The PDK used here is ASAP7 with modified .lib files: the timing, capacitance and power values were changed, while the .lef, .gds and wire RC files are unchanged. All results below are for the modified .lib, and differ from what the original PDK gives.

===== config.mk =====
export PLATFORM = asap7
export DESIGN_NAME = instr_encoder_loader_flat
export DESIGN_NICKNAME = d
export VERILOG_FILES = /design/src/rtl/instr_encoder_loader_if.sv /design/src/rtl/instr_encoder_loader.sv /design/src/flat_wrapper.sv
export SDC_FILE = /design/constraint.sdc
export NUM_CORES = 1
export LEC_CHECK = 0
export BC_NLDM_LIB_FILES = /design/modified/asap7sc7p5t_AO_RVT_FF_nldm_211120.lib /design/modified/asap7sc7p5t_INVBUF_RVT_FF_nldm_220122.lib /design/modified/asap7sc7p5t_OA_RVT_FF_nldm_211120.lib /design/modified/asap7sc7p5t_SIMPLE_RVT_FF_nldm_211120.lib /design/modified/asap7sc7p5t_SEQ_RVT_FF_nldm_220123.lib
export BUFFER_PORTS_ARGS = -buffer_cell BUFx2_ASAP7_75t_R
export CORE_AREA = 1 1 11.3 11.5
export CORNER = BC
export CTS_BUF_LIST = BUFx8_ASAP7_75t_R
export CTS_CLUSTER_SIZE = 28
export DETAILED_ROUTE_END_ITERATION = 8
export DIE_AREA = 0 0 12.3 12.5
export GPL_TIMING_DRIVEN = 0
export PLACE_DENSITY = 0.63
export SLEW_MARGIN = 25
export SYNTH_ARGS = -nofsm -noshare
export SYNTH_HDL_FRONTEND = slang
export SYNTH_SLANG_ARGS = --single-unit

===== constraint.sdc =====
# times in ps, capacitances in fF
create_clock -name clk -period 375 [get_ports clk]
set_input_delay 112.5 -clock clk [delete_from_list [all_inputs] [get_ports clk]]
set_output_delay 112.5 -clock clk [all_outputs]
set_load 2 [all_outputs]

===== src/rtl/instr_encoder_loader_if.sv =====
// Handshake and instruction-memory bus for instr_encoder_loader.
//   Field side : in_valid/in_ready handshake carrying in_class, in_alu, in_rd, in_rs1,
//                in_rs2, in_imm and in_last.
//   Memory side: imem_we strobe with imem_addr (ADDR_W bits) and imem_wdata (32 bits).
// master = producer of fields / consumer of memory writes; slave = the loader.
interface instr_encoder_loader_if #(
  parameter int unsigned ADDR_W = 6
) ();
  logic              in_valid;
  logic              in_ready;
  logic [2:0]        in_class;
  logic [2:0]        in_alu;
  logic [4:0]        in_rd;
  logic [4:0]        in_rs1;
  logic [4:0]        in_rs2;
  logic [31:0]       in_imm;
  logic              in_last;
  logic              imem_we;
  logic [ADDR_W-1:0] imem_addr;
  logic [31:0]       imem_wdata;

  modport master (
    output in_valid, in_class, in_alu, in_rd, in_rs1, in_rs2, in_imm, in_last,
    input  in_ready, imem_we, imem_addr, imem_wdata
  );

  modport slave (
    input  in_valid, in_class, in_alu, in_rd, in_rs1, in_rs2, in_imm, in_last,
    output in_ready, imem_we, imem_addr, imem_wdata
  );
endinterface


===== src/rtl/instr_encoder_loader.sv =====
// Program loader: takes symbolic instruction fields over a valid/ready handshake, encodes each
// into a 32-bit RV32I word and writes the words to consecutive imem addresses from 0.
// Ports:
//   clk, reset      clock (rising edge) and asynchronous active-high reset
//   start           pulse, begins a new load at word address 0
//   bus (slave)     field handshake in, imem write bus out (see instr_encoder_loader_if)
//   busy            accepting or writing
//   done            load finished (last instruction written or imem full)
//   err             sticky, an accepted instruction was illegal and dropped
//   count           words written since start
module instr_encoder_loader #(
  parameter int unsigned ADDR_W = 6
) (
  input  logic                  clk,
  input  logic                  reset,
  input  logic                  start,
  instr_encoder_loader_if.slave bus,
  output logic                  busy,
  output logic                  done,
  output logic                  err,
  output logic [ADDR_W:0]       count
);

  typedef enum logic [1:0] {StIdle, StAccept, StWrite, StDone} state_e;

  state_e            state_q, state_d;
  logic [ADDR_W-1:0] ptr_q, ptr_d;
  logic [ADDR_W:0]   count_q, count_d;
  logic [31:0]       wdata_q, wdata_d;
  logic              last_q, last_d;
  logic              err_q, err_d;
  logic              in_ready_q, in_ready_d;
  logic              we_q, we_d;
  logic              busy_q, busy_d;
  logic              done_q, done_d;

  // ---------------------------------------------------------------------------
  // Encoder
  // ---------------------------------------------------------------------------
  logic [31:0] imm;
  logic [2:0]  funct3;
  logic        alu_ok;
  logic        fits12, fits13, fits21;
  logic        legal;
  logic [31:0] enc_word;

  assign imm = bus.in_imm;

  // Range checks as "upper bits are pure sign extension".
  assign fits12 = (&imm[31:11]) | ~(|imm[31:11]);
  assign fits13 = (&imm[31:12]) | ~(|imm[31:12]);
  assign fits21 = (&imm[31:20]) | ~(|imm[31:20]);

  always_comb begin
    funct3 = 3'b000;
    alu_ok = 1'b1;
    case (bus.in_alu)
      3'b000:  funct3 = 3'b000;  // add
      3'b001:  funct3 = 3'b000;  // sub
      3'b010:  funct3 = 3'b111;  // and
      3'b011:  funct3 = 3'b110;  // or
      3'b101:  funct3 = 3'b010;  // slt
      default: alu_ok = 1'b0;
    endcase
  end

  always_comb begin
    enc_word = '0;
    legal    = 1'b0;
    case (bus.in_class)
      3'b000: begin  // R
        enc_word = {(bus.in_alu == 3'b001) ? 7'b0100000 : 7'b0000000, bus.in_rs2, bus.in_rs1,
                    funct3, bus.in_rd, 7'b0110011};
        legal    = alu_ok;
      end
      3'b001: begin  // I-ALU (no subi in RV32I)
        enc_word = {imm[11:0], bus.in_rs1, funct3, bus.in_rd, 7'b0010011};
        legal    = alu_ok && (bus.in_alu != 3'b001) && fits12;
      end
      3'b010: begin  // LW
        enc_word = {imm[11:0], bus.in_rs1, 3'b010, bus.in_rd, 7'b0000011};
        legal    = fits12;
      end
      3'b011: begin  // SW
        enc_word = {imm[11:5], bus.in_rs2, bus.in_rs1, 3'b010, imm[4:0], 7'b0100011};
        legal    = fits12;
      end
      3'b100: begin  // BEQ
        enc_word = {imm[12], imm[10:5], bus.in_rs2, bus.in_rs1, 3'b000, imm[4:1], imm[11],
                    7'b1100011};
        legal    = fits13 && !imm[0];
      end
      3'b101: begin  // JAL
        enc_word = {imm[20], imm[10:1], imm[11], imm[19:12], bus.in_rd, 7'b1101111};
        legal    = fits21 && !imm[0];
      end
      default: begin
        enc_word = '0;
        legal    = 1'b0;
      end
    endcase
  end

  // ---------------------------------------------------------------------------
  // Control
  // ---------------------------------------------------------------------------
  always_comb begin
    state_d = state_q;
    ptr_d   = ptr_q;
    count_d = count_q;
    wdata_d = wdata_q;
    last_d  = last_q;
    err_d   = err_q;

    unique case (state_q)
      StIdle, StDone: begin
        if (start) begin
          state_d = StAccept;
          ptr_d   = '0;
          count_d = '0;
          err_d   = 1'b0;
        end
      end
      StAccept: begin
        // A restart wins over a simultaneous handshake; those fields are discarded.
        if (start) begin
          ptr_d   = '0;
          count_d = '0;
          err_d   = 1'b0;
        end else if (bus.in_valid) begin
          if (legal) begin
            wdata_d = enc_word;
            last_d  = bus.in_last;
            state_d = StWrite;
          end else begin
            err_d = 1'b1;
            if (bus.in_last) state_d = StDone;
          end
        end
      end
      StWrite: begin
        ptr_d   = ptr_q + 1'b1;
        count_d = count_q + 1'b1;
        // Stop on the last slot instead of wrapping onto word 0.
        state_d = (last_q || (&ptr_q)) ? StDone : StAccept;
      end
    endcase

    in_ready_d = (state_d == StAccept);
    we_d       = (state_d == StWrite);
    busy_d     = (state_d == StAccept) || (state_d == StWrite);
    done_d     = (state_d == StDone);
  end

  always_ff @(posedge clk or posedge reset) begin
    if (reset) begin
      state_q    <= StIdle;
      ptr_q      <= '0;
      count_q    <= '0;
      wdata_q    <= '0;
      last_q     <= 1'b0;
      err_q      <= 1'b0;
      in_ready_q <= 1'b0;
      we_q       <= 1'b0;
      busy_q     <= 1'b0;
      done_q     <= 1'b0;
    end else begin
      state_q    <= state_d;
      ptr_q      <= ptr_d;
      count_q    <= count_d;
      wdata_q    <= wdata_d;
      last_q     <= last_d;
      err_q      <= err_d;
      in_ready_q <= in_ready_d;
      we_q       <= we_d;
      busy_q     <= busy_d;
      done_q     <= done_d;
    end
  end

  assign bus.in_ready   = in_ready_q;
  assign bus.imem_we    = we_q;
  assign bus.imem_addr  = ptr_q;
  assign bus.imem_wdata = wdata_q;
  assign busy           = busy_q;
  assign done           = done_q;
  assign err            = err_q;
  assign count          = count_q;

endmodule

===== src/flat_wrapper.sv =====
// flat-port wrapper written by rule: the top's interface ports become plain ports
module instr_encoder_loader_flat 
#(
  parameter int unsigned ADDR_W = 6
)
  (clk, reset, start, busy, done, err, count, bus_in_valid, bus_in_class, bus_in_alu, bus_in_rd, bus_in_rs1, bus_in_rs2, bus_in_imm, bus_in_last, bus_in_ready, bus_imem_we, bus_imem_addr, bus_imem_wdata);
  instr_encoder_loader_if #(.ADDR_W(ADDR_W)) bus_i ();
  input  logic clk;
  input  logic reset;
  input  logic start;
  output logic busy;
  output logic done;
  output logic err;
  output logic [ADDR_W:0] count;
  input wire logic [$bits(bus_i.in_valid)-1:0] bus_in_valid;
  input wire logic [$bits(bus_i.in_class)-1:0] bus_in_class;
  input wire logic [$bits(bus_i.in_alu)-1:0] bus_in_alu;
  input wire logic [$bits(bus_i.in_rd)-1:0] bus_in_rd;
  input wire logic [$bits(bus_i.in_rs1)-1:0] bus_in_rs1;
  input wire logic [$bits(bus_i.in_rs2)-1:0] bus_in_rs2;
  input wire logic [$bits(bus_i.in_imm)-1:0] bus_in_imm;
  input wire logic [$bits(bus_i.in_last)-1:0] bus_in_last;
  output wire logic [$bits(bus_i.in_ready)-1:0] bus_in_ready;
  output wire logic [$bits(bus_i.imem_we)-1:0] bus_imem_we;
  output wire logic [$bits(bus_i.imem_addr)-1:0] bus_imem_addr;
  output wire logic [$bits(bus_i.imem_wdata)-1:0] bus_imem_wdata;
  assign bus_i.in_valid = bus_in_valid;
  assign bus_i.in_class = bus_in_class;
  assign bus_i.in_alu = bus_in_alu;
  assign bus_i.in_rd = bus_in_rd;
  assign bus_i.in_rs1 = bus_in_rs1;
  assign bus_i.in_rs2 = bus_in_rs2;
  assign bus_i.in_imm = bus_in_imm;
  assign bus_i.in_last = bus_in_last;
  assign bus_in_ready = bus_i.in_ready;
  assign bus_imem_we = bus_i.imem_we;
  assign bus_imem_addr = bus_i.imem_addr;
  assign bus_imem_wdata = bus_i.imem_wdata;
  instr_encoder_loader #(.ADDR_W(ADDR_W)) u_core (.clk(clk), .reset(reset), .start(start), .bus(bus_i), .busy(busy), .done(done), .err(err), .count(count));
endmodule

===== asap7_excerpts/config.mk =====
# Excerpt of asap7/config.mk
# A value set with ?= is a default, which the design's own settings replace.
export DONT_USE_CELLS          = *x1p*_ASAP7* *xp*_ASAP7*
export DONT_USE_CELLS          += SDF* ICG*
export PLACE_DENSITY ?= 0.60
export MIN_ROUTING_LAYER       ?= M2
export MIN_CLK_ROUTING_LAYER   ?= M4
export MAX_ROUTING_LAYER       ?= M7

===== asap7_excerpts/tech.lef =====
# Excerpt of asap7/lef/asap7_tech_1x_201209.lef
LAYER M2
  TYPE ROUTING ;
  DIRECTION HORIZONTAL ;
  WIDTH 0.018 ;
  PITCH 0.045 0.036 ;
END M2
LAYER M3
  TYPE ROUTING ;
  DIRECTION VERTICAL ;
  PITCH 0.036 ;
  WIDTH 0.018 ;
END M3
LAYER M4
  TYPE ROUTING ;
  DIRECTION HORIZONTAL ;
  PITCH 0.048 ;
  WIDTH 0.024 ;
END M4
LAYER M5
  TYPE ROUTING ;
  DIRECTION VERTICAL ;
  PITCH 0.048 ;
  WIDTH 0.024 ;
END M5
LAYER M6
  TYPE ROUTING ;
  DIRECTION HORIZONTAL ;
  PITCH 0.064 ;
  WIDTH 0.032 ;
END M6
LAYER M7
  TYPE ROUTING ;
  DIRECTION VERTICAL ;
  PITCH 0.064 ;
  WIDTH 0.032 ;
  TYPE ROUTING ;
  DIRECTION VERTICAL ;
END M7
# Excerpt of asap7/lef/asap7sc7p5t_28_R_1x_220121a.lef
SITE asap7sc7p5t
  CLASS CORE ;
  SIZE 0.054 BY 0.270 ;
END asap7sc7p5t

===== asap7_excerpts/setRC.tcl =====
# Excerpt of asap7/setRC.tcl
# Resistance in kohm and capacitance in fF, per um of wire. Final timing uses extracted values instead.
set_layer_rc -layer M2 -resistance 4.62311E-02 -capacitance 1.84542E-01
set_layer_rc -layer M3 -resistance 3.63251E-02 -capacitance 1.53955E-01
set_layer_rc -layer M4 -resistance 2.03083E-02 -capacitance 1.89434E-01
set_layer_rc -layer M5 -resistance 1.93005E-02 -capacitance 1.71593E-01
set_layer_rc -layer M6 -resistance 1.18619E-02 -capacitance 1.76146E-01
set_layer_rc -layer M7 -resistance 1.25311E-02 -capacitance 1.47030E-01
set_wire_rc -signal -resistance 3.23151E-02 -capacitance 1.73323E-01
set_wire_rc -clock -resistance 5.13971E-02 -capacitance 1.44549E-01

===== asap7_excerpts/modified/cells.lib =====
/* Modified .lib (not the original ASAP7 values) */
/* An excerpt, not the whole library; the values are the modified ones that the flow read. Cells:
   for some kinds of gate, the type with the most instances after synthesis of the first run. It
   also covers part of the worst setup path after layout of the first run. Some of that path's arcs
   have their delay table, with only the index points near the path's slews and loads. Of an arc's
   conditions, only those that set its delay on the path are kept. Further tables are examples, with
   their first few index points only. Units and nominal conditions, the same in each file, are given
   once. Everything else is left out. */
/* /design/modified/asap7sc7p5t_AO_RVT_FF_nldm_211120.lib (modified) */
library (asap7sc7p5t_AO_RVT_FF_nldm_211120) {
  delay_model : table_lookup;
  capacitive_load_unit (1,ff);
  leakage_power_unit : "1pW";
  time_unit : "1ps";
  voltage_unit : "1V";
  input_threshold_pct_fall : 50;
  input_threshold_pct_rise : 50;
  nom_voltage : 0.77;
  output_threshold_pct_fall : 50;
  output_threshold_pct_rise : 50;
  slew_lower_threshold_pct_fall : 10;
  slew_lower_threshold_pct_rise : 10;
  slew_upper_threshold_pct_fall : 90;
  slew_upper_threshold_pct_rise : 90;
  lu_table_template (delay_template_7x7_x1) {
    variable_1 : input_net_transition;
    variable_2 : total_output_net_capacitance;
  }
  power_lut_template (power_template_7x7_x1) {
    variable_1 : input_transition_time;
    variable_2 : total_output_net_capacitance;
  }
  cell (AO21x1_ASAP7_75t_R) {
    area : 0.08748;
    leakage_power () {
      value : 136.965;
    }
    pin (Y) {
      direction : output;
      function : "(A1 * A2) + (B)";
      max_capacitance : 46.08;
      internal_power () {
        related_pin : "B";
        when : "(!A1 * !A2)";
        rise_power (power_template_7x7_x1) {
          index_1 ("5, 10, 20");
          index_2 ("0.72, 1.44");
          values ( \
            "0.146984, 0.153899", \
            "0.139927, 0.145617", \
            "0.135794, 0.140952" \
          );
        }
      }
    }
    pin (A1) {
      direction : input;
      capacitance : 0.886611;
    }
    pin (A2) {
      direction : input;
      capacitance : 0.906867;
    }
    pin (B) {
      direction : input;
      capacitance : 0.907282;
    }
  }
  cell (AO32x2_ASAP7_75t_R) {
    area : 0.13122;
    pin (Y) {
      direction : output;
      function : "(A1 * A2 * A3) + (B1 * B2)";
      max_capacitance : 92.16;
      timing () {
        related_pin : "A3";
        timing_sense : positive_unate;
        timing_type : combinational;
        when : "(A1 * A2 * B1 * !B2)";
        cell_fall (delay_template_7x7_x1) {
          index_1 ("5, 10, 20");
          index_2 ("2.88, 5.76");
          values ( \
            "48.1234, 55.6446", \
            "50.0552, 57.5708", \
            "53.9978, 61.5279" \
          );
        }
      }
    }
    pin (A1) {
      direction : input;
      capacitance : 0.803548;
    }
    pin (A2) {
      direction : input;
      capacitance : 0.671448;
    }
    pin (A3) {
      direction : input;
      capacitance : 0.739617;
    }
    pin (B1) {
      direction : input;
      capacitance : 0.696923;
    }
    pin (B2) {
      direction : input;
      capacitance : 0.634392;
    }
  }
  cell (AOI211x1_ASAP7_75t_R) {
    area : 0.17496;
    pin (Y) {
      direction : output;
      function : "(!A1 * !B * !C) + (!A2 * !B * !C)";
      max_capacitance : 46.08;
      timing () {
        related_pin : "C";
        timing_sense : negative_unate;
        timing_type : combinational;
        when : "(!A1 * A2 * !B)";
        cell_rise (delay_template_7x7_x1) {
          index_1 ("5, 10, 20");
          index_2 ("0.72, 1.44, 2.88");
          values ( \
            "13.9786, 18.5806, 27.5624", \
            "16.0979, 20.7266, 29.7429", \
            "20.0776, 25.4053, 34.4086" \
          );
        }
      }
    }
    pin (A1) {
      direction : input;
      capacitance : 1.30955;
    }
    pin (A2) {
      direction : input;
      capacitance : 1.42571;
    }
    pin (B) {
      direction : input;
      capacitance : 1.39435;
    }
    pin (C) {
      direction : input;
      capacitance : 1.51534;
    }
  }
}
/* /design/modified/asap7sc7p5t_INVBUF_RVT_FF_nldm_220122.lib (modified) */
library (asap7sc7p5t_INVBUF_RVT_FF_nldm_211120) {
  lu_table_template (delay_template_7x7_x1) {
    variable_1 : input_net_transition;
    variable_2 : total_output_net_capacitance;
  }
  cell (BUFx2_ASAP7_75t_R) {
    area : 0.0729;
    leakage_power () {
      value : 133.077;
    }
    pin (Y) {
      direction : output;
      function : "A";
      max_capacitance : 92.16;
      timing () {
        related_pin : "A";
        timing_sense : positive_unate;
        timing_type : combinational;
        cell_fall (delay_template_7x7_x1) {
          index_1 ("5, 10");
          index_2 ("2.88, 5.76");
          values ( \
            "14.9813, 18.6442", \
            "16.5553, 20.19" \
          );
        }
      }
    }
    pin (A) {
      direction : input;
      capacitance : 0.773236;
    }
  }
  cell (BUFx6f_ASAP7_75t_R) {
    area : 0.1458;
    pin (Y) {
      direction : output;
      function : "A";
      max_capacitance : 184.32;
      timing () {
        related_pin : "A";
        timing_sense : positive_unate;
        timing_type : combinational;
        cell_rise (delay_template_7x7_x1) {
          index_1 ("20, 40, 80");
          index_2 ("11.52, 23.04");
          values ( \
            "19.1277, 24.3364", \
            "22.5783, 27.7852", \
            "27.0987, 32.3137" \
          );
        }
      }
    }
    pin (A) {
      direction : input;
      capacitance : 1.78643;
    }
  }
  cell (INVx1_ASAP7_75t_R) {
    area : 0.04374;
    leakage_power () {
      value : 75.6696;
    }
    pin (Y) {
      direction : output;
      function : "!A";
      max_capacitance : 46.08;
      timing () {
        related_pin : "A";
        timing_sense : negative_unate;
        timing_type : combinational;
        cell_rise (delay_template_7x7_x1) {
          index_1 ("5, 10, 20");
          index_2 ("0.72, 1.44, 2.88");
          values ( \
            "5.09658, 7.03448, 10.8292", \
            "6.54694, 8.68469, 12.4623", \
            "8.59948, 11.4391, 15.9136" \
          );
        }
      }
    }
    pin (A) {
      direction : input;
      capacitance : 0.813622;
    }
  }
}
/* /design/modified/asap7sc7p5t_OA_RVT_FF_nldm_211120.lib (modified) */
library (asap7sc7p5t_OA_RVT_FF_nldm_211120) {
  lu_table_template (delay_template_7x7_x1) {
    variable_1 : input_net_transition;
    variable_2 : total_output_net_capacitance;
  }
  power_lut_template (power_template_7x7_x1) {
    variable_1 : input_transition_time;
    variable_2 : total_output_net_capacitance;
  }
  cell (OA21x2_ASAP7_75t_R) {
    area : 0.10206;
    leakage_power () {
      value : 307.822;
    }
    pin (Y) {
      direction : output;
      function : "(A1 * B) + (A2 * B)";
      max_capacitance : 92.16;
      internal_power () {
        related_pin : "B";
        when : "(!A1 * A2)";
        rise_power (power_template_7x7_x1) {
          index_1 ("5, 10");
          index_2 ("1.44, 2.88");
          values ( \
            "0.417879, 0.437217", \
            "0.406524, 0.424579" \
          );
        }
      }
    }
    pin (A1) {
      direction : input;
      capacitance : 0.908985;
    }
    pin (A2) {
      direction : input;
      capacitance : 0.95328;
    }
    pin (B) {
      direction : input;
      capacitance : 0.935392;
    }
  }
  cell (OAI21x1_ASAP7_75t_R) {
    area : 0.11664;
    pin (Y) {
      direction : output;
      function : "(!A1 * !A2) + (!B)";
      max_capacitance : 46.08;
      timing () {
        related_pin : "A2";
        timing_sense : negative_unate;
        timing_type : combinational;
        cell_rise (delay_template_7x7_x1) {
          index_1 ("10, 20, 40, 80");
          index_2 ("11.52, 23.04, 46.08");
          values ( \
            "33.1029, 59.6712, 112.714", \
            "35.3174, 61.9096, 114.993", \
            "39.5471, 66.1725, 119.397", \
            "48.1594, 75.0482, 128.16" \
          );
        }
      }
    }
    pin (A1) {
      direction : input;
      capacitance : 1.82164;
    }
    pin (A2) {
      direction : input;
      capacitance : 1.58601;
    }
    pin (B) {
      direction : input;
      capacitance : 2.02697;
    }
  }
  cell (OAI22x1_ASAP7_75t_R) {
    area : 0.1458;
    pin (Y) {
      direction : output;
      function : "(!A1 * !A2) + (!B1 * !B2)";
      max_capacitance : 46.08;
      timing () {
        related_pin : "B1";
        timing_sense : negative_unate;
        timing_type : combinational;
        when : "(A1 * !A2 * !B2)";
        cell_fall (delay_template_7x7_x1) {
          index_1 ("20, 40, 80");
          index_2 ("0.72, 1.44");
          values ( \
            "9.11128, 10.6457", \
            "11.0949, 12.8983", \
            "13.5125, 15.9021" \
          );
        }
      }
    }
    pin (A1) {
      direction : input;
      capacitance : 1.76053;
    }
    pin (A2) {
      direction : input;
      capacitance : 1.96273;
    }
    pin (B1) {
      direction : input;
      capacitance : 1.62345;
    }
    pin (B2) {
      direction : input;
      capacitance : 1.83641;
    }
  }
}
/* /design/modified/asap7sc7p5t_SIMPLE_RVT_FF_nldm_211120.lib (modified) */
library (asap7sc7p5t_SIMPLE_RVT_FF_nldm_250407) {
  lu_table_template (delay_template_7x7) {
    variable_1 : input_net_transition;
    variable_2 : total_output_net_capacitance;
  }
  cell (AND3x1_ASAP7_75t_R) {
    area : 0.08748;
    cell_leakage_power : 111.554;
    leakage_power () {
      value : 111.554;
    }
    pin (Y) {
      direction : output;
      function : "(A * B * C)";
      max_capacitance : 46.08;
      timing () {
        related_pin : "A";
        timing_sense : positive_unate;
        timing_type : combinational;
        cell_rise (delay_template_7x7) {
          index_1 ("5, 10");
          index_2 ("0.72, 1.44");
          values ( \
            "16.8361, 19.5724", \
            "18.1783, 20.8994" \
          );
        }
      }
    }
    pin (A) {
      direction : input;
      capacitance : 0.620656;
    }
    pin (B) {
      direction : input;
      capacitance : 0.581825;
    }
    pin (C) {
      direction : input;
      capacitance : 0.613146;
    }
  }
  cell (NAND2x1_ASAP7_75t_R) {
    area : 0.08748;
    cell_leakage_power : 157.729;
    leakage_power () {
      value : 157.729;
    }
    pin (Y) {
      direction : output;
      function : "(!A) + (!B)";
      max_capacitance : 46.08;
      timing () {
        related_pin : "A";
        timing_sense : negative_unate;
        timing_type : combinational;
        cell_rise (delay_template_7x7) {
          index_1 ("5, 10, 20");
          index_2 ("0.72, 1.44, 2.88");
          values ( \
            "8.37534, 10.5378, 14.7412", \
            "10.1455, 12.3209, 16.5529", \
            "13.2778, 15.8662, 20.2651" \
          );
        }
      }
    }
    pin (A) {
      direction : input;
      capacitance : 1.18688;
    }
    pin (B) {
      direction : input;
      capacitance : 1.1886;
    }
  }
  cell (NOR2x1_ASAP7_75t_R) {
    area : 0.08748;
    cell_leakage_power : 102.755;
    leakage_power () {
      value : 102.755;
    }
    pin (Y) {
      direction : output;
      function : "(!A * !B)";
      max_capacitance : 46.08;
      timing () {
        related_pin : "A";
        timing_sense : negative_unate;
        timing_type : combinational;
        cell_rise (delay_template_7x7) {
          index_1 ("5, 10, 20");
          index_2 ("0.72, 1.44");
          values ( \
            "9.67885, 12.3736", \
            "11.4174, 14.1981", \
            "13.6572, 16.9726" \
          );
        }
      }
    }
    pin (A) {
      direction : input;
      capacitance : 1.13302;
    }
    pin (B) {
      direction : input;
      capacitance : 1.14836;
    }
  }
  cell (OR2x2_ASAP7_75t_R) {
    area : 0.08748;
    pin (Y) {
      direction : output;
      function : "(A) + (B)";
      max_capacitance : 92.16;
      timing () {
        related_pin : "B";
        timing_sense : positive_unate;
        timing_type : combinational;
        cell_fall (delay_template_7x7) {
          index_1 ("5, 10, 20");
          index_2 ("2.88, 5.76");
          values ( \
            "21.8466, 26.6457", \
            "23.5957, 28.3923", \
            "27.1239, 31.9314" \
          );
        }
      }
    }
    pin (A) {
      direction : input;
      capacitance : 0.769319;
    }
    pin (B) {
      direction : input;
      capacitance : 0.766536;
    }
  }
  cell (OR3x1_ASAP7_75t_R) {
    area : 0.08748;
    cell_leakage_power : 155.806;
    leakage_power () {
      value : 155.806;
    }
    pin (Y) {
      direction : output;
      function : "(A) + (B) + (C)";
      max_capacitance : 46.08;
    }
    pin (A) {
      direction : input;
      capacitance : 0.875951;
    }
    pin (B) {
      direction : input;
      capacitance : 0.821671;
    }
    pin (C) {
      direction : input;
      capacitance : 0.865999;
    }
  }
  cell (TIEHIx1_ASAP7_75t_R) {
    area : 0.04374;
    cell_leakage_power : 1.93726;
    leakage_power () {
      value : 1.93726;
    }
    pin (H) {
      direction : output;
      function : "1";
    }
  }
}
/* /design/modified/asap7sc7p5t_SEQ_RVT_FF_nldm_220123.lib (modified) */
library (asap7sc7p5t_SEQ_RVT_FF_nldm_220123) {
  lu_table_template (delay_template_7x7) {
    variable_1 : input_net_transition;
    variable_2 : total_output_net_capacitance;
  }
  power_lut_template (passive_power_template_7x1) {
    variable_1 : input_transition_time;
  }
  cell (DFFASRHQNx1_ASAP7_75t_R) {
    area : 0.37908;
    leakage_power () {
      value : 499.558;
    }
    pin (QN) {
      direction : output;
      function : "IQN";
      max_capacitance : 46.08;
      timing () {
        related_pin : "CLK";
        timing_sense : non_unate;
        timing_type : rising_edge;
        cell_rise (delay_template_7x7) {
          index_1 ("5, 10");
          index_2 ("0.72, 1.44, 2.88");
          values ( \
            "39.1605, 42.9043, 49.0837", \
            "40.7665, 44.5211, 50.7034" \
          );
        }
      }
    }
    pin (CLK) {
      direction : input;
      capacitance : 0.503152;
      internal_power () {
        when : "(!D * !RESETN * !SETN * !QN)";
        rise_power (passive_power_template_7x1) {
          index_1 ("5, 10, 20");
          values ( \
            "0.4683, 0.461524, 0.454961" \
          );
        }
      }
    }
    pin (D) {
      direction : input;
      capacitance : 0.623429;
    }
    pin (RESETN) {
      direction : input;
      capacitance : 0.802909;
    }
    pin (SETN) {
      direction : input;
      capacitance : 1.16446;
    }
    ff (IQN,IQNN) {
      clear : "!SETN";
      clocked_on : "CLK";
      next_state : "!D";
      preset : "!RESETN";
    }
  }
}

The following results are with the modified .lib, not the original.
Yosys cells after proc, flatten, opt, wreduce, memory -nomap -nowiden
Index checks and enable logic that the tools add are counted.
{ "word_totals": {"output_inout_bits": 50, "in_bits": 58, "ff_bits": 53} }
{ "classes": {"addsub": 2, "bitwise_logic": 7, "mux": 21, "eq_ne": 20, "n_reduce_logical": 24} }
{ "op_table": {"columns": ["operator", "count"], "rows": [
  ["$pmux W32 S6", 1],
  ["$reduce_and A21 Y1", 1],
  ["$reduce_or A21 Y1", 1],
  ["$reduce_and A20 Y1", 1],
  ["$reduce_or A20 Y1", 1],
  ["$pmux W7 S2", 1],
  ["$eq A3 B2 Y1 const B", 4],
  ["$mux W2", 6],
  ["$mux W6", 2],
  ["$pmux W6 S2", 1],
  ["$reduce_and A12 Y1", 1],
  ["$reduce_or A12 Y1", 1],
  ["$eq A3 B3 Y1 const B", 3],
  ["$pmux W3 S3", 1],
  ["$eq A2 B2 Y1 const B", 4],
  ["$reduce_and A4 Y1", 2],
  ["$add A7 B1 Y7 const B", 1],
  ["$mux W7", 1],
  ["$add A6 B1 Y6 const B", 1],
  ["$eq A3 B1 Y1 const B", 2],
  ["$logic_not A3 Y1", 2],
  ["$ne A3 B3 Y1 const B", 2],
  ["$pmux W2 S3", 1],
  ["$reduce_and A6 Y1", 1],
  ["other kinds (17)", 32]
]} }

Longest topological paths before layout
Gate-level depths: netlist of the first run.
{ "depth": {"depth_word": 12, "depth_mapped": 10} }

Least setup slack after synthesis of the first run
No wires, ideal clock.
{ "synth_path": {"path_kind": "input-to-reg", "start": "in bus_in_class[1]", "end": "reg u_core.wdata_q[28] (netlist: u_core.bus.imem_wdata[28])", "required_ps": 359.5, "path_stages": 8, "arrival_ps": 325.0, "setup_slack_ps": 34.5, "setup_time_ps": 15.5, "cell_sequence": "OR2x2 AOI211x1 OAI22x1 AO32x2 OAI21x1 BUFx4f AO21x1 OA21x2"} }
{ "synth_between": {"elab_chain_len": 4, "elab_cells_between_ends": 10, "classes_between": "5 x eq/ne; 2 x mux; 3 x reduce/logical"} }
{ "synth_lines": {"columns": ["item", "line", "source"], "rows": [
  ["start, declared", "flat_wrapper.sv:16", "input wire logic [$bits(bus_i.in_class)-1:0] bus_in_class;"],
  ["$eq A3 B2 Y1", "instr_encoder_loader.sv:70", "case (bus.in_class)"],
  ["$reduce_or A2 Y1 (no line)", null, null],
  ["$pmux W1 S5", "instr_encoder_loader.sv:70", null],
  ["$reduce_and A4 Y1 (no line)", null, null],
  ["end signal, assigned", "instr_encoder_loader.sv:171", "wdata_q <= wdata_d;"],
  ["end, declared", "instr_encoder_loader.sv:29", "logic [31:0] wdata_q, wdata_d;"]
]} }
Parallel ways exist; a longest one is shown, timed or not.
A chain may end at the register's enable or synchronous reset.

Final worst setup path of the first run
{ "layout_path": {"start": "in bus_in_class[0]", "end": "reg u_core.wdata_q[8] (netlist: u_core.bus.imem_wdata[8])"} }
Same word-level chain as after synthesis.

Cells and area after synthesis of the first run, for the excerpt's cell types
{ "synth_cell_usage": {"columns": ["cell", "count", "total_area_um2"], "rows": [
  ["INVx1", 63, 2.756],
  ["DFFASRHQNx1", 51, 19.333],
  ["AO21x1", 34, 2.974],
  ["OA21x2", 31, 3.164],
  ["AND3x1", 19, 1.662],
  ["OR3x1", 8, 0.700],
  ["NAND2x1", 7, 0.612],
  ["NOR2x1", 6, 0.525],
  ["OR2x2", 6, 0.525],
  ["BUFx2", 6, 0.437],
  ["BUFx6f", 4, 0.583],
  ["OAI21x1", 3, 0.350],
  ["AOI211x1", 1, 0.175],
  ["OAI22x1", 1, 0.146],
  ["AO32x2", 1, 0.131],
  ["TIEHIx1", 1, 0.044],
  ["other types (15)", 62, 7.232],
  ["total", 304, 41.349]
]} }

Slew, load and delay along the final worst setup path of the first run
With extracted wires. A load is pins plus wire; the timer also models wire resistance, so a delay can differ from the table's value at that load.
{ "layout_path_start": {"path_kind": "input-to-reg", "port_arrival_ps": 112.5} }
{ "layout_arcs": {"columns": ["cell", "pins", "edges", "wire_delay_in_ps", "input_transition_ps", "load_fF", "arc_delay_ps", "out_arrival_ps"], "rows": [
  ["BUFx2", "A->Y", "fall->fall", 0.1, 0.3, 3.81, 14.4, 127.0],
  ["OR2x2", "B->Y", "fall->fall", 0.3, 12.9, 3.65, 25.7, 153.1],
  ["AOI211x1", "C->Y", "fall->rise", 0.4, 16.3, 1.84, 26.1, 179.5],
  ["OAI22x1", "B1->Y", "rise->fall", 0.2, 41.1, 1.03, 11.9, 191.7],
  ["AO32x2", "A3->Y", "fall->fall", 0.1, 14.0, 4.15, 54.8, 246.6],
  ["OAI21x1", "A2->Y", "fall->rise", 0.3, 28.7, 12.30, 37.3, 284.2],
  ["BUFx6f", "A->Y", "rise->rise", 1.8, 74.0, 12.19, 26.1, 312.2],
  ["AO221x1", "C->Y", "rise->rise", 2.0, 18.0, 1.00, 29.5, 343.6],
  ["OA21x2", "B->Y", "rise->rise", 0.1, 19.0, 0.84, 16.1, 359.8]
]} }
{ "layout_capture": {"arrival_ps": 359.9, "required_ps": 396.7, "setup_slack_ps": 36.9} }

The following results are with the modified .lib, not the original.
==> results of run 1 <==
[cell usage after synthesis (all sizes together), types with 2 or more instances]
| master | n | share of area [%] |
|---|---|---|
| AND2 | 12 | 2.5 |
| AND3 | 19 | 4.0 |
| AND4 | 8 | 2.0 |
| AO21 | 34 | 7.2 |
| AO22 | 2 | 0.63 |
| AO221 | 17 | 6.0 |
| AO32 | 4 | 1.2 |
| AOI21 | 3 | 0.85 |
| BUF | 12 | 3.0 |
| DFFASRHQN | 51 | 47 |
| INV | 65 | 6.9 |
| NAND2 | 8 | 1.8 |
| NOR2 | 6 | 1.3 |
| OA21 | 31 | 7.7 |
| OA211 | 2 | 0.56 |
| OAI21 | 3 | 0.85 |
| OR2 | 6 | 1.3 |
| OR3 | 8 | 1.7 |
| OR4 | 7 | 1.7 |
[worst paths after layout]
check	startpoint	to	slack (ps)
worst max-delay path	bus_in_class[0]	u_core.bus.imem_wdata[8]	37
worst min-delay path	u_core.bus.imem_wdata[1]	u_core.bus.imem_wdata[1]	42
worst max register to register	u_core.bus.imem_addr[2]	u_core.bus.in_ready	116
worst min register to register	u_core.bus.imem_wdata[1]	u_core.bus.imem_wdata[1]	42
max in group asynchronous	reset	u_core.bus.imem_wdata[19]	227
min in group asynchronous	reset	u_core.count[5]	107
[cell families after synthesis]
family / synth area share [%]
AOI/OAI and AO/OA: 26.0
buffers and inverters: 9.98
DFF: 46.8
and+or+nand+nor: 17.1
other: 0.106
[metal layers]
| layer | GRT usage, % | share of wire (%) | up-vias | routed length, µm |
|---|---|---|---|---|
| M1 | - | - | 1316 | - |
| M2 | 16.5 | 37 | 1824 | 362 |
| M3 | 14.9 | 44 | 212 | 436 |
| M4 | 2.93 | 9.4 | 79 | 92 |
| M5 | 4.13 | 9.1 | 0 | 89 |
| M6 | 0 | 0 | 0 | 0 |
| M7 | 0 | 0 | - | 0 |
[flip-flops by register name, summed over array words and instances (netlist names)]
register and flops:
u_core.bus.in_ready 1, u_core.last_q 1, u_core.bus.imem_addr 6, u_core.done 1
u_core.err 1, u_core.busy 1, u_core.bus.imem_wdata 30, u_core.state_q 2
u_core.bus.imem_we 1, u_core.count 7
[per-stage QoR]
stage	std cells	power [W]	instance area (µm²)	utilization [%]	hold WS, ps
6_report	544	0.000714	54.6	51.8	42.0
3_5_place_dp	537	0.000570	53.6	50.9	41.3
3_3_place_gp	537	0.000569	53.6	50.9	41.0
5_1_grt	544	0.000734	54.6	51.8	42.8
2_1_floorplan	354	0.000484	43.5	-	39.6
4_1_cts	544	0.000719	54.6	51.8	41.7
[power groups by stage]
stage | logic, W | clock network, W | registers (W)
6_report | 0.000251 | 0.000150 | 0.000312
5_1_grt | 0.000262 | 0.000158 | 0.000314
4_1_cts | 0.000253 | 0.000154 | 0.000313
3_5_place_dp | 0.000252 | 0 | 0.000318
3_3_place_gp | 0.000251 | 0 | 0.000318
2_1_floorplan | 0.000167 | 0 | 0.000317
[worst reg2reg max path, stage by stage, from the launching register on]
cell and delay, ps:
DFFASRHQNx1 54, OR3x1 41, OR4x1 43, AOI21x1 20, AO21x1 28, AOI22x1 29, NAND2x2 24, NOR2x1 15
[layout make-up]
class                           count  area share [%]
Sequential cell                    51            35.4
Tie cell                           51            4.09
Tap cell                           76            4.06
Clock inverter                      2           0.214
Buffer                             12            2.30
Clock buffer                        5            1.60
Multi-Input combinational cell    175            32.7
Timing Repair Buffer              107            14.3
Inverter                           65            5.29
==> parameters.txt, run 1 <==
Parameter                              Value

Worst hold path
  Classification of the worst-slack hold path    reg2reg
  Hold depth    1

Final layout
  Number of filler cells placed in the layout    between 600 and 700
  Number of antenna cells inserted    0
  Post-layout nets    about 530
  Share of post-route cells with drive strength above 1    38.9%
  Growth of design area from synthesis to finish    31.9%
  Commonest non-fill, non-tap cell in the layout    BUFx2
  Most used cells in the layout excluding fill and tap cells    113 x BUFx2, 63 x INVx1, 51 x DFFASRHQNx1, 51 x TIEHIx1, 34 x AO21x1
  Area used by sequential logic in the layout    slightly below 20 µm²
  Footprint of the multi-input gates    between 15 and 20 µm²

Floorplan
  Number of cell rows    38
  Starting Density    39.3%
  Count of pins on the block boundary    around 110
  Core region area    roughly 110 µm²
  Floorplan die height    about 13 µm
  Width of the die    12.3 µm
  Die area    between 150 and 200 µm²

Critical path
  Top delay family on crit path    compound AO/OA/AOI/OAI gates
  Count of cells along the worst register-to-register path    7
  Max stage delay cell, worst path    AO32x2
  Crit path required time    between 300 and 400 ps
  Capturing element type of the critical path    flip-flop
  Critical path arrival    360 ps
  Setup CP Type    in2reg
  CP max stage delay    55 ps
  Critical Path Stages    9
  Largest driver fanout on the critical path    10
  Buffering stage count on the worst path with inverters included    2
  Category of the worst setup path launch point    input port
  Series of cell instances along the critical path    BUFx2 -> OR2x2 -> AOI211x1 -> OAI22x1 -> AO32x2 -> OAI21x1 -> BUFx6f -> AO221x1 -> OA21x2

Timing
  Final clock period utilization by the worst path    between 90 and 100%
  Maximum frequency from static timing analysis    2960 MHz
  Actual slew at the worst max-slew pin    around 180 ps
  Max Transition Viols Final    0
  Worst rel slew slack    roughly 45%
  Setup repair after global routing missed its margin    false
  Number of failing setup endpoints in the final timing report    0
  Final worst path period need    approximately 340 ps
  Worst setup slack after layout    approximately 37 ps
  Final-report hold violation count    0
  Largest clock skew in the final design    approximately 2.5 ps
  Sum of negative setup slack    0 ps

Yosys
  YS warnings    1
  Average cell area after synthesis    between 0.1 and 0.15 µm²
  Synth Cell Area    between 40 and 50 µm²
  Async set-reset flop share out of synthesis    100%
  Mapped Cells    approximately 300
  Yosys reg bits    51
  Yosys cell types    31
  Top flip-flop cell by instance count after synthesis    DFFASRHQNx1
  Sequential-to-total area share from yosys stat    46.8%

Global route
  Sum of overflow across all layers after global routing    0
  Number of global-route vias before repair    around 3.3k
  Global-route wire length before repair    1520 µm
  Pin count of the biggest net entering global routing    between 50 and 60
  GRT Resource Usage Total    approximately 7.8%

Pwr
  Combinational power share    a little over a third
  Leak pwr    around 54 nW
  Sw frac    about a quarter
  Clock network power share    between 20% and 30%
  Sw Pwr    between 0.00015 and 0.0002 W
  Cell area power density    13,100 nW/µm²
  Int Pwr    ~0.00053 W
  Sequential group share of total power    between 40 and 50%
  Peak supply drop    about 0.0054 V

Detailed routing
  Number of nets with antenna violations after detailed routing    0
  Per-cell via count in the routed design    approximately 6.3
  DRC violation count after routing    0
  Routed length per instance    1.80 µm
  Count of vias placed by the detailed router    3,431
  Wire length reported by the detailed router    980 µm
  DRC violation total after the first TritonRoute iteration    90
  Number of search-and-repair iterations in the first detailed-routing pass    4

Clocking
  Clock tree from TritonCTS    built
  Sink count of the clock tree    51
  CTS HTree Levels    2
  Number of buffers inserted during clock tree synthesis    5
  Post-cts gate resize count    0
  Worst-case clock buffer depth    2
  Clock latency of the later-clocked register in the worst-skew pair    between 30 and 40 ps
  Setup fix buffers added after clock tree synthesis    0
  Buffer type at the clock tree root    BUFx8
  Clk pin slew, worst setup/hold paths    between 10 and 15 ps
  Count of hold-fix buffers inserted at cts    0

Status
  Run status    finished, final reports clean

Placed design
  DP Wirelength    ~770 µm
  Quantity of I/O buffers inserted on ports    between 100 and 150
  DP Worst Slack    between 0.3 and 0.4 ps
  Gpl congestion    0.560

Job
  Count of max-cap constraint violations    0
Note: power is estimated with default switching activity, not from simulation.
==> run 2: changes to the inputs <==
Settings changed: ABC_AREA set to 1, CORE_AREA 1 1 11.3 11.5 to 1 1 11.9 12.1, DIE_AREA 0 0 12.3 12.5 to 0 0 12.9 13.1, PLACE_DENSITY 0.63 to unset, PLACE_DENSITY_LB_ADDON set to 0.1.
The following results are with the modified .lib, not the original.
==> run 2 against run 1 <==
Compared with the run above: non-clock buffer count fell by 2; via count rose by 2.4%; sequential cell count did not move; synthesized cell count rose by 16%; cell area rose by 9.5%; sequential power rose by 6.7%; global-route usage fell by 0.43 points; power rose by 3.5%; synthesized area rose by 12%; core utilization fell by 0.85 points; critical endpoint is now u_core.bus.imem_wdata[12]; largest power group unchanged.
==> parameters.txt, run 2 <==
Parameter                              Value

Detailed routing
  Count of vias placed by the detailed router    3,513 (+2.4%)
  Number of nets with antenna violations after detailed routing    0 (unchanged)
  DRC violation count after routing    0 (unchanged)
  DRC violation total after the first TritonRoute iteration    96 (+6.7%)
  Per-cell via count in the routed design    5.89 (-6.5%)
  M4 wire length    92 µm (unchanged)
  Routed length per instance    1.69 µm (-6.2%)
  Number of search-and-repair iterations in the first detailed-routing pass    3 (-1)
  Wire length reported by the detailed router    1010 µm (+2.8%)
  Total length of routed M3 wires    465 µm (+6.7%)
  M2 wire length    389 µm (+7.5%)

Floorplan
  Width of the die    12.9 µm (+4.9%)
  Count of pins on the block boundary    108 (unchanged)
  Number of cell rows    40 (+5.3%)
  Floorplan die height    13.1 µm (+4.8%)
  Die area    169 µm² (+9.9%)
  Starting Density    39.4% (+0.14 points)
  Core region area    117 µm² (+11%)

Yosys
  Synth Cell Area    46.2 µm² (+12%)
  Top flip-flop cell by instance count after synthesis    DFFASRHQNx1
  Proportion of netlist area held by the largest area contributor    41.8% (-4.9 points)
  Dominant cells by area after synthesis    DFFASRHQNx1 42%, NAND2x1 9.7%, INVx1 6.6%, NOR2x1 5.7%, OAI21x1 5.6%
  Dominant cell by count in the synthesized netlist    INVx1
  Average cell area after synthesis    0.131 µm² (-3.5%)
  YS warnings    1 (unchanged)
  Yosys cell types    31 (unchanged)
  Largest area contributor in the synthesized netlist    DFFASRHQNx1
  Mapped Cells    352 (+16%)
  Sequential-to-total area share from yosys stat    41.8% (-4.9 points)
  Yosys reg bits    51 (unchanged)
  Synth cell count leaders    70 x INVx1, 51 x DFFASRHQNx1, 51 x NAND2x1
  Async set-reset flop share out of synthesis    100% (unchanged)

Clocking
  Buffer type at the clock tree root    BUFx8
  Count of hold-fix buffers inserted at cts    0 (unchanged)
  Clock tree from TritonCTS    built
  Clock latency of the later-clocked register in the worst-skew pair    37 ps (about the same)
  Setup fix buffers added after clock tree synthesis    0 (unchanged)
  Post-cts gate resize count    0 (unchanged)
  Clk pin slew, worst setup/hold paths    14 ps (about the same)
  Sink count of the clock tree    51 (unchanged)
  CTS HTree Levels    2 (unchanged)
  Worst-case clock buffer depth    2 (unchanged)
  Number of buffers inserted during clock tree synthesis    5 (unchanged)

Global route
  Number of global-route vias before repair    3,491 (+4.6%)
  Sum of overflow across all layers after global routing    0 (unchanged)
  Global-route wire length before repair    1580 µm (+4.0%)
  Pin count of the biggest net entering global routing    32 (-38%)
  GRT Resource Usage Total    7.35% (-0.43 points)

Final layout
  Post-layout nets    573 (+8.9%)
  Share of post-route cells with drive strength above 1    33.7% (-5.2 points)
  Number of filler cells placed in the layout    690 (+14%)
  Final design utilization    51.0% (-0.85 points)
  Most used cells in the layout excluding fill and tap cells    109 x BUFx2, 70 x INVx1, 51 x NAND2x1, 51 x DFFASRHQNx1, 51 x TIEHIx1
  Number of antenna cells inserted    0 (unchanged)
  Growth of design area from synthesis to finish    29.3%
  Commonest non-fill, non-tap cell in the layout    BUFx2
  Max reg flops    30 (unchanged)

Placed design
  Quantity of I/O buffers inserted on ports    105 (-1.9%)
  DP Wirelength    836 µm (+7.9%)
  Gpl congestion    0.505 (-9.9%)

Pwr
  Peak supply drop    0.00633 V (+18%)
  Power, Total    0.000739 W (+3.5%)
  Leak pwr    64.8 nW (+20%)
  Cell area power density    12,400 nW/µm² (-5.5%)

Job
  Count of max-cap constraint violations    0 (unchanged)

Critical path
  Crit path required time    399 ps (+2 ps)
  Critical path arrival    318 ps (-42 ps)
  Largest driver fanout on the critical path    10 (unchanged)
  Setup CP Type    in2reg
  Capturing element type of the critical path    flip-flop
  Category of the worst setup path launch point    input port

Timing
  Min Hold Slack    41.7 ps (-0.328 ps)
  Sum of negative setup slack    0 ps (unchanged)
  Number of failing setup endpoints in the final timing report    0 (unchanged)
  Actual slew at the worst max-slew pin    80.4 ps (-95.9 ps)
  Setup repair after global routing missed its margin    false
  Final worst path period need    295 ps (-43.4 ps)
  Max Transition Viols Final    0 (unchanged)
  Maximum frequency from static timing analysis    3390 MHz (+15%)
  Final-report hold violation count    0 (unchanged)
  Worst rel slew slack    74.9% (+30 points)
  Final clock period utilization by the worst path    78.6% (-12 points)
  Largest clock skew in the final design    2.07 ps (-0.405 ps)

Status
  Run status    finished, final reports clean

Worst hold path
  Classification of the worst-slack hold path    reg2reg
## run 2: path summary, 6_finish.rpt
| check | slack, ps | cells after the start | endpoint | from |
|---|---|---|---|---|
| worst max register to register | 121 | 6 | u_core.count[6] | u_core.state_q[0] |
| worst min-delay path | 42 | 1 | u_core.bus.imem_wdata[1] | u_core.bus.imem_wdata[1] |
| max in group asynchronous | 230 | 3 | u_core.bus.imem_wdata[10] | reset |
| min in group asynchronous | 87 | 2 | u_core.bus.imem_wdata[25] | reset |
| worst max-delay path | 80 | 12 | u_core.bus.imem_wdata[12] | bus_in_class[1] |
| worst min register to register | 42 | 1 | u_core.bus.imem_wdata[1] | u_core.bus.imem_wdata[1] |
## run 2: metal layers
metal	GRT usage, %	vias up	part of all wire, %
M5	2.81	0	5.9
M2	15.5	1875	39
M1	-	1409	-
M7	0	-	0
M6	0	0	0
M3	14.5	173	46
M4	3.44	56	9.1
## run 2: cells by family after synthesis
kind of cell,synth area share (%)
AND/OR/NAND/NOR,26.9
AO/OA/AOI/OAI,20.7
buffers and inverters,10.2
flip-flops,41.8
XOR/XNOR,0.347
other,0.0947
## run 2: worst max-delay path, stage by stage
cell	delay, ps
BUFx2	20
INVx4	16
AND3x4	25
NAND2x1	10
OAI22x1	14
OAI21x1	13
NAND2x2	17
OAI21x1	19
INVx3	24
BUFx12f	20
NAND2x2	11
OAI21x1	6
## run 2: area by class of cell
cell class | instances | area [µm²] | area share [%]
Buffer | 11 | 1.34 | 2.24
Sequential cell | 51 | 19.3 | 32.3
Tie cell | 51 | 2.23 | 3.73
Inverter | 74 | 3.37 | 5.64
Clock buffer | 5 | 0.875 | 1.46
Clock inverter | 3 | 0.175 | 0.293
Multi-Input combinational cell | 215 | 22.1 | 37.0
Tap cell | 80 | 2.33 | 3.90
Timing Repair Buffer | 106 | 7.98 | 13.3
## run 2: power by group
part	leakage [nW]	switching, W	internal (W)
combinational	48.0	0.000105	0.000143
clock	1.39	0.0000731	0.0000843
sequential	15.4	0.0000320	0.000300
total	64.8	0.000210	0.000528
## run 2: through the flow
step           instance area, µm²  setup WS, ps  std cells
6_report                     59.8          80.3        596
5_1_grt                      59.8          75.4        596
4_1_cts                      59.8          82.1        596
3_5_place_dp                 58.7          43.7        588
3_3_place_gp                 58.4          43.2        587
2_1_floorplan                48.4          72.0        402
==> run 3: changes to the inputs <==
Settings changed: ABC_AREA 1 to 0, CORE_AREA 1 1 11.9 12.1 to 1 1 11.3 11.5, DIE_AREA 0 0 12.9 13.1 to 0 0 12.3 12.5.
Clock period 375 ps to 265 ps, I/O delays scaled along.
The following results are with the modified .lib, not the original.
==> run 3 against run 2 <==
Compared with the run above: the flow now finishes with violations (negative setup slack); global-route usage up 0.49 points; final cell count fell by 5.7%; clock power is 41% higher; via count down 0.23%; non-clock buffer count rose by 19; combinational power rose by 51%; cell area shrank 2.3%; core utilization up 4.5 points.
==> parameters.txt, run 3 (synthesis gave the netlist of run 1 again) <==
Parameter                              Value

Critical path
  Crit. Startpoint    bus_in_imm[13]
  Start of the worst register-to-register path    u_core.bus.imem_addr[2]
  Largest driver fanout on the critical path    8 (-2)
  Category of the worst setup path launch point    input port
  Critical path arrival    312 ps (-6 ps)
  Reg-to-Reg End    u_core.bus.in_ready
  Count of cells along the worst register-to-register path    7 (+1)
  Capturing element type of the critical path    flip-flop
  Setup CP Type    in2reg
  R2r setup slk    5 ps (-116 ps)
  Crit path required time    298 ps (-101 ps)

Detailed routing
  Count of vias placed by the detailed router    3,505 (-0.23%)
  DRC violation count after routing    0 (unchanged)
  DRC violation total after the first TritonRoute iteration    118 (+23%)
  Total length of routed M3 wires    445 µm (-4.3%)
  M2 wire length    395 µm (+1.5%)
  M4 wire length    108 µm (+17%)
  Routed length per instance    1.79 µm (+6.2%)
  Number of search-and-repair iterations in the first detailed-routing pass    4 (+1)
  Per-cell via count in the routed design    6.24 (+5.8%)
  Number of nets with antenna violations after detailed routing    0 (unchanged)
  Wire length reported by the detailed router    1010 µm (about the same)

Floorplan
  Count of pins on the block boundary    108 (unchanged)
  Width of the die    12.3 µm (-4.7%)
  Die area    154 µm² (-9.0%)
  Core region area    105 µm² (-10%)
  Floorplan die height    12.5 µm (-4.6%)
  Number of cell rows    38 (-5.0%)
  Starting Density    39.3% (-0.14 points)

Timing
  Largest clock skew in the final design    1.68 ps (-0.383 ps)
  Final clock period utilization by the worst path    105%
  Min Hold Slack    41.7 ps (+0.0123 ps)
  Setup repair after global routing missed its margin    true
  Worst setup slack after layout    -13.9 ps (-94.2 ps)
  Final worst path period need    approximately 280 ps
  Number of failing setup endpoints in the final timing report    31 (+31)
  Actual slew at the worst max-slew pin    163 ps (+82.3 ps)
  Final-report hold violation count    0 (unchanged)
  Worst rel slew slack    49.1% (-26 points)
  Max Transition Viols Final    0 (unchanged)
  Maximum frequency from static timing analysis    3590 MHz

Worst hold path
  Hold depth    1 (unchanged)
  Destination of the worst hold path    u_core.bus.imem_wdata[1]
  Source of the worst hold timing path    u_core.bus.imem_wdata[1]
  Classification of the worst-slack hold path    reg2reg

Global route
  Pin count of the biggest net entering global routing    52 (+63%)
  Number of global-route vias before repair    3,278 (-6.1%)
  GRT Resource Usage Total    7.84% (+0.49 points)
  Global-route wire length before repair    1540 µm (-2.3%)
  Sum of overflow across all layers after global routing    0 (unchanged)

Final layout
  Post-layout nets    543 (-5.2%)
  Commonest non-fill, non-tap cell in the layout    BUFx2
  Growth of design area from synthesis to finish    41.3%
  Share of post-route cells with drive strength above 1    42.0% (+8.3 points)
  Most used cells in the layout excluding fill and tap cells    93 x BUFx2, 63 x INVx1, 51 x DFFASRHQNx1, 51 x TIEHIx1, 34 x AO21x1
  Max reg flops    30 (unchanged)
  Number of antenna cells inserted    0 (unchanged)
  Final instance area    58.4 µm² (-2.3%)

Pwr
  Cell area power density    17,800 nW/µm² (+44%)
  Leak pwr    62.7 nW (-3.2%)
  Peak supply drop    0.00672 V (+6.1%)

Clocking
  Clock tree from TritonCTS    built
  Sink count of the clock tree    51 (unchanged)
  Clk pin slew, worst setup/hold paths    14 ps (about the same)
  Clock latency of the later-clocked register in the worst-skew pair    37 ps (about the same)
  Number of buffers inserted during clock tree synthesis    5 (unchanged)
  CTS HTree Levels    2 (unchanged)
  Buffer type at the clock tree root    BUFx8
  Worst-case clock buffer depth    2 (unchanged)

Placed design
  Quantity of I/O buffers inserted on ports    107 (+1.9%)
  Area after detailed placement    53.9 µm² (-8.1%)
  Gpl congestion    0.533 (+5.6%)
  DP Wirelength    766 µm (-8.3%)
  DP Worst Slack    -80.5 ps (-124 ps)

Status
  Run status    finished, violations left
  Violated checks    negative setup slack

Job
  Count of max-cap constraint violations    0 (unchanged)
==> run 3: worst max-delay path, cell delays in order <==
cell      delay [ps]
BUFx2             13
AND4x2            28
AOI211x1          30
OAI22x1           15
AO32x2            41
OAI21x1           11
BUFx6f            21
BUFx6f            17
AO221x1           38
OA21x2            14
==> run 3: how the worst max path moves through the flow <==
stage                     depth (start not counted)                         to  slack [ps]
after floorplan                                   8  u_core.bus.imem_wdata[30]         -41
after global placement                            9   u_core.bus.imem_wdata[8]         -79
after detailed placement                          9   u_core.bus.imem_wdata[8]         -80
after CTS                                        10  u_core.bus.imem_wdata[18]         -15
after global routing                             10  u_core.bus.imem_wdata[21]         -19
final                                            10  u_core.bus.imem_wdata[21]         -14
==> run 3: where the power goes <==
part	leakage, nW	total, W	switching [W]	internal, W
combinational	46.4	0.000375	0.000152	0.000223
sequential	15.0	0.000443	0.0000217	0.000421
clock	1.39	0.000221	0.000102	0.000119
==> run 3: cell type report <==
| type | count | area (µm²) |
|---|---|---|
| Buffer | 12 | 1.78 |
| Clock buffer | 5 | 0.875 |
| Clock inverter | 3 | 0.175 |
| Fill cell | 609 | 46.9 |
| Inverter | 65 | 2.93 |
| Multi-Input combinational cell | 175 | 18.2 |
| Sequential cell | 51 | 19.3 |
| Tap cell | 76 | 2.22 |
| Tie cell | 51 | 2.23 |
| Timing Repair Buffer | 124 | 10.6 |
==> run 3: metal layers <==
metal / global-route usage, % / vias to the layer above / part of all wire [%]
M1: - / 1351 / -
M2: 17.9 / 1866 / 39
M3: 14.5 / 229 / 44
M4: 3.32 / 59 / 11
M5: 3.05 / 0 / 5.9
M6: 0 / 0 / 0
M7: 0 / - / 0
==> run 3: stage by stage <==
stage          std cells  total power [W]  TNS, ps  util [%]
2_1_floorplan        354         0.000690    -1209         -
3_3_place_gp         537         0.000810    -2501      51.2
3_5_place_dp         537         0.000811    -2556      51.2
4_1_cts              557          0.00104     -338      54.2
5_1_grt              562          0.00106     -444      55.5
6_report             562          0.00104     -300      55.5
==> run 3: timing repair <==
| item | in CTS | in global routing |
|---|---|---|
| setup endpoints to repair | 36 | 35 |
| resized for setup | 23 | 32 |
| hold endpoints to repair | 0 | 0 |
| setup buffers | 10 | 4 |
| hold buffers | 0 | 0 |
| gates cloned | 2 | 1 |
| pin swaps | 6 | 9 |
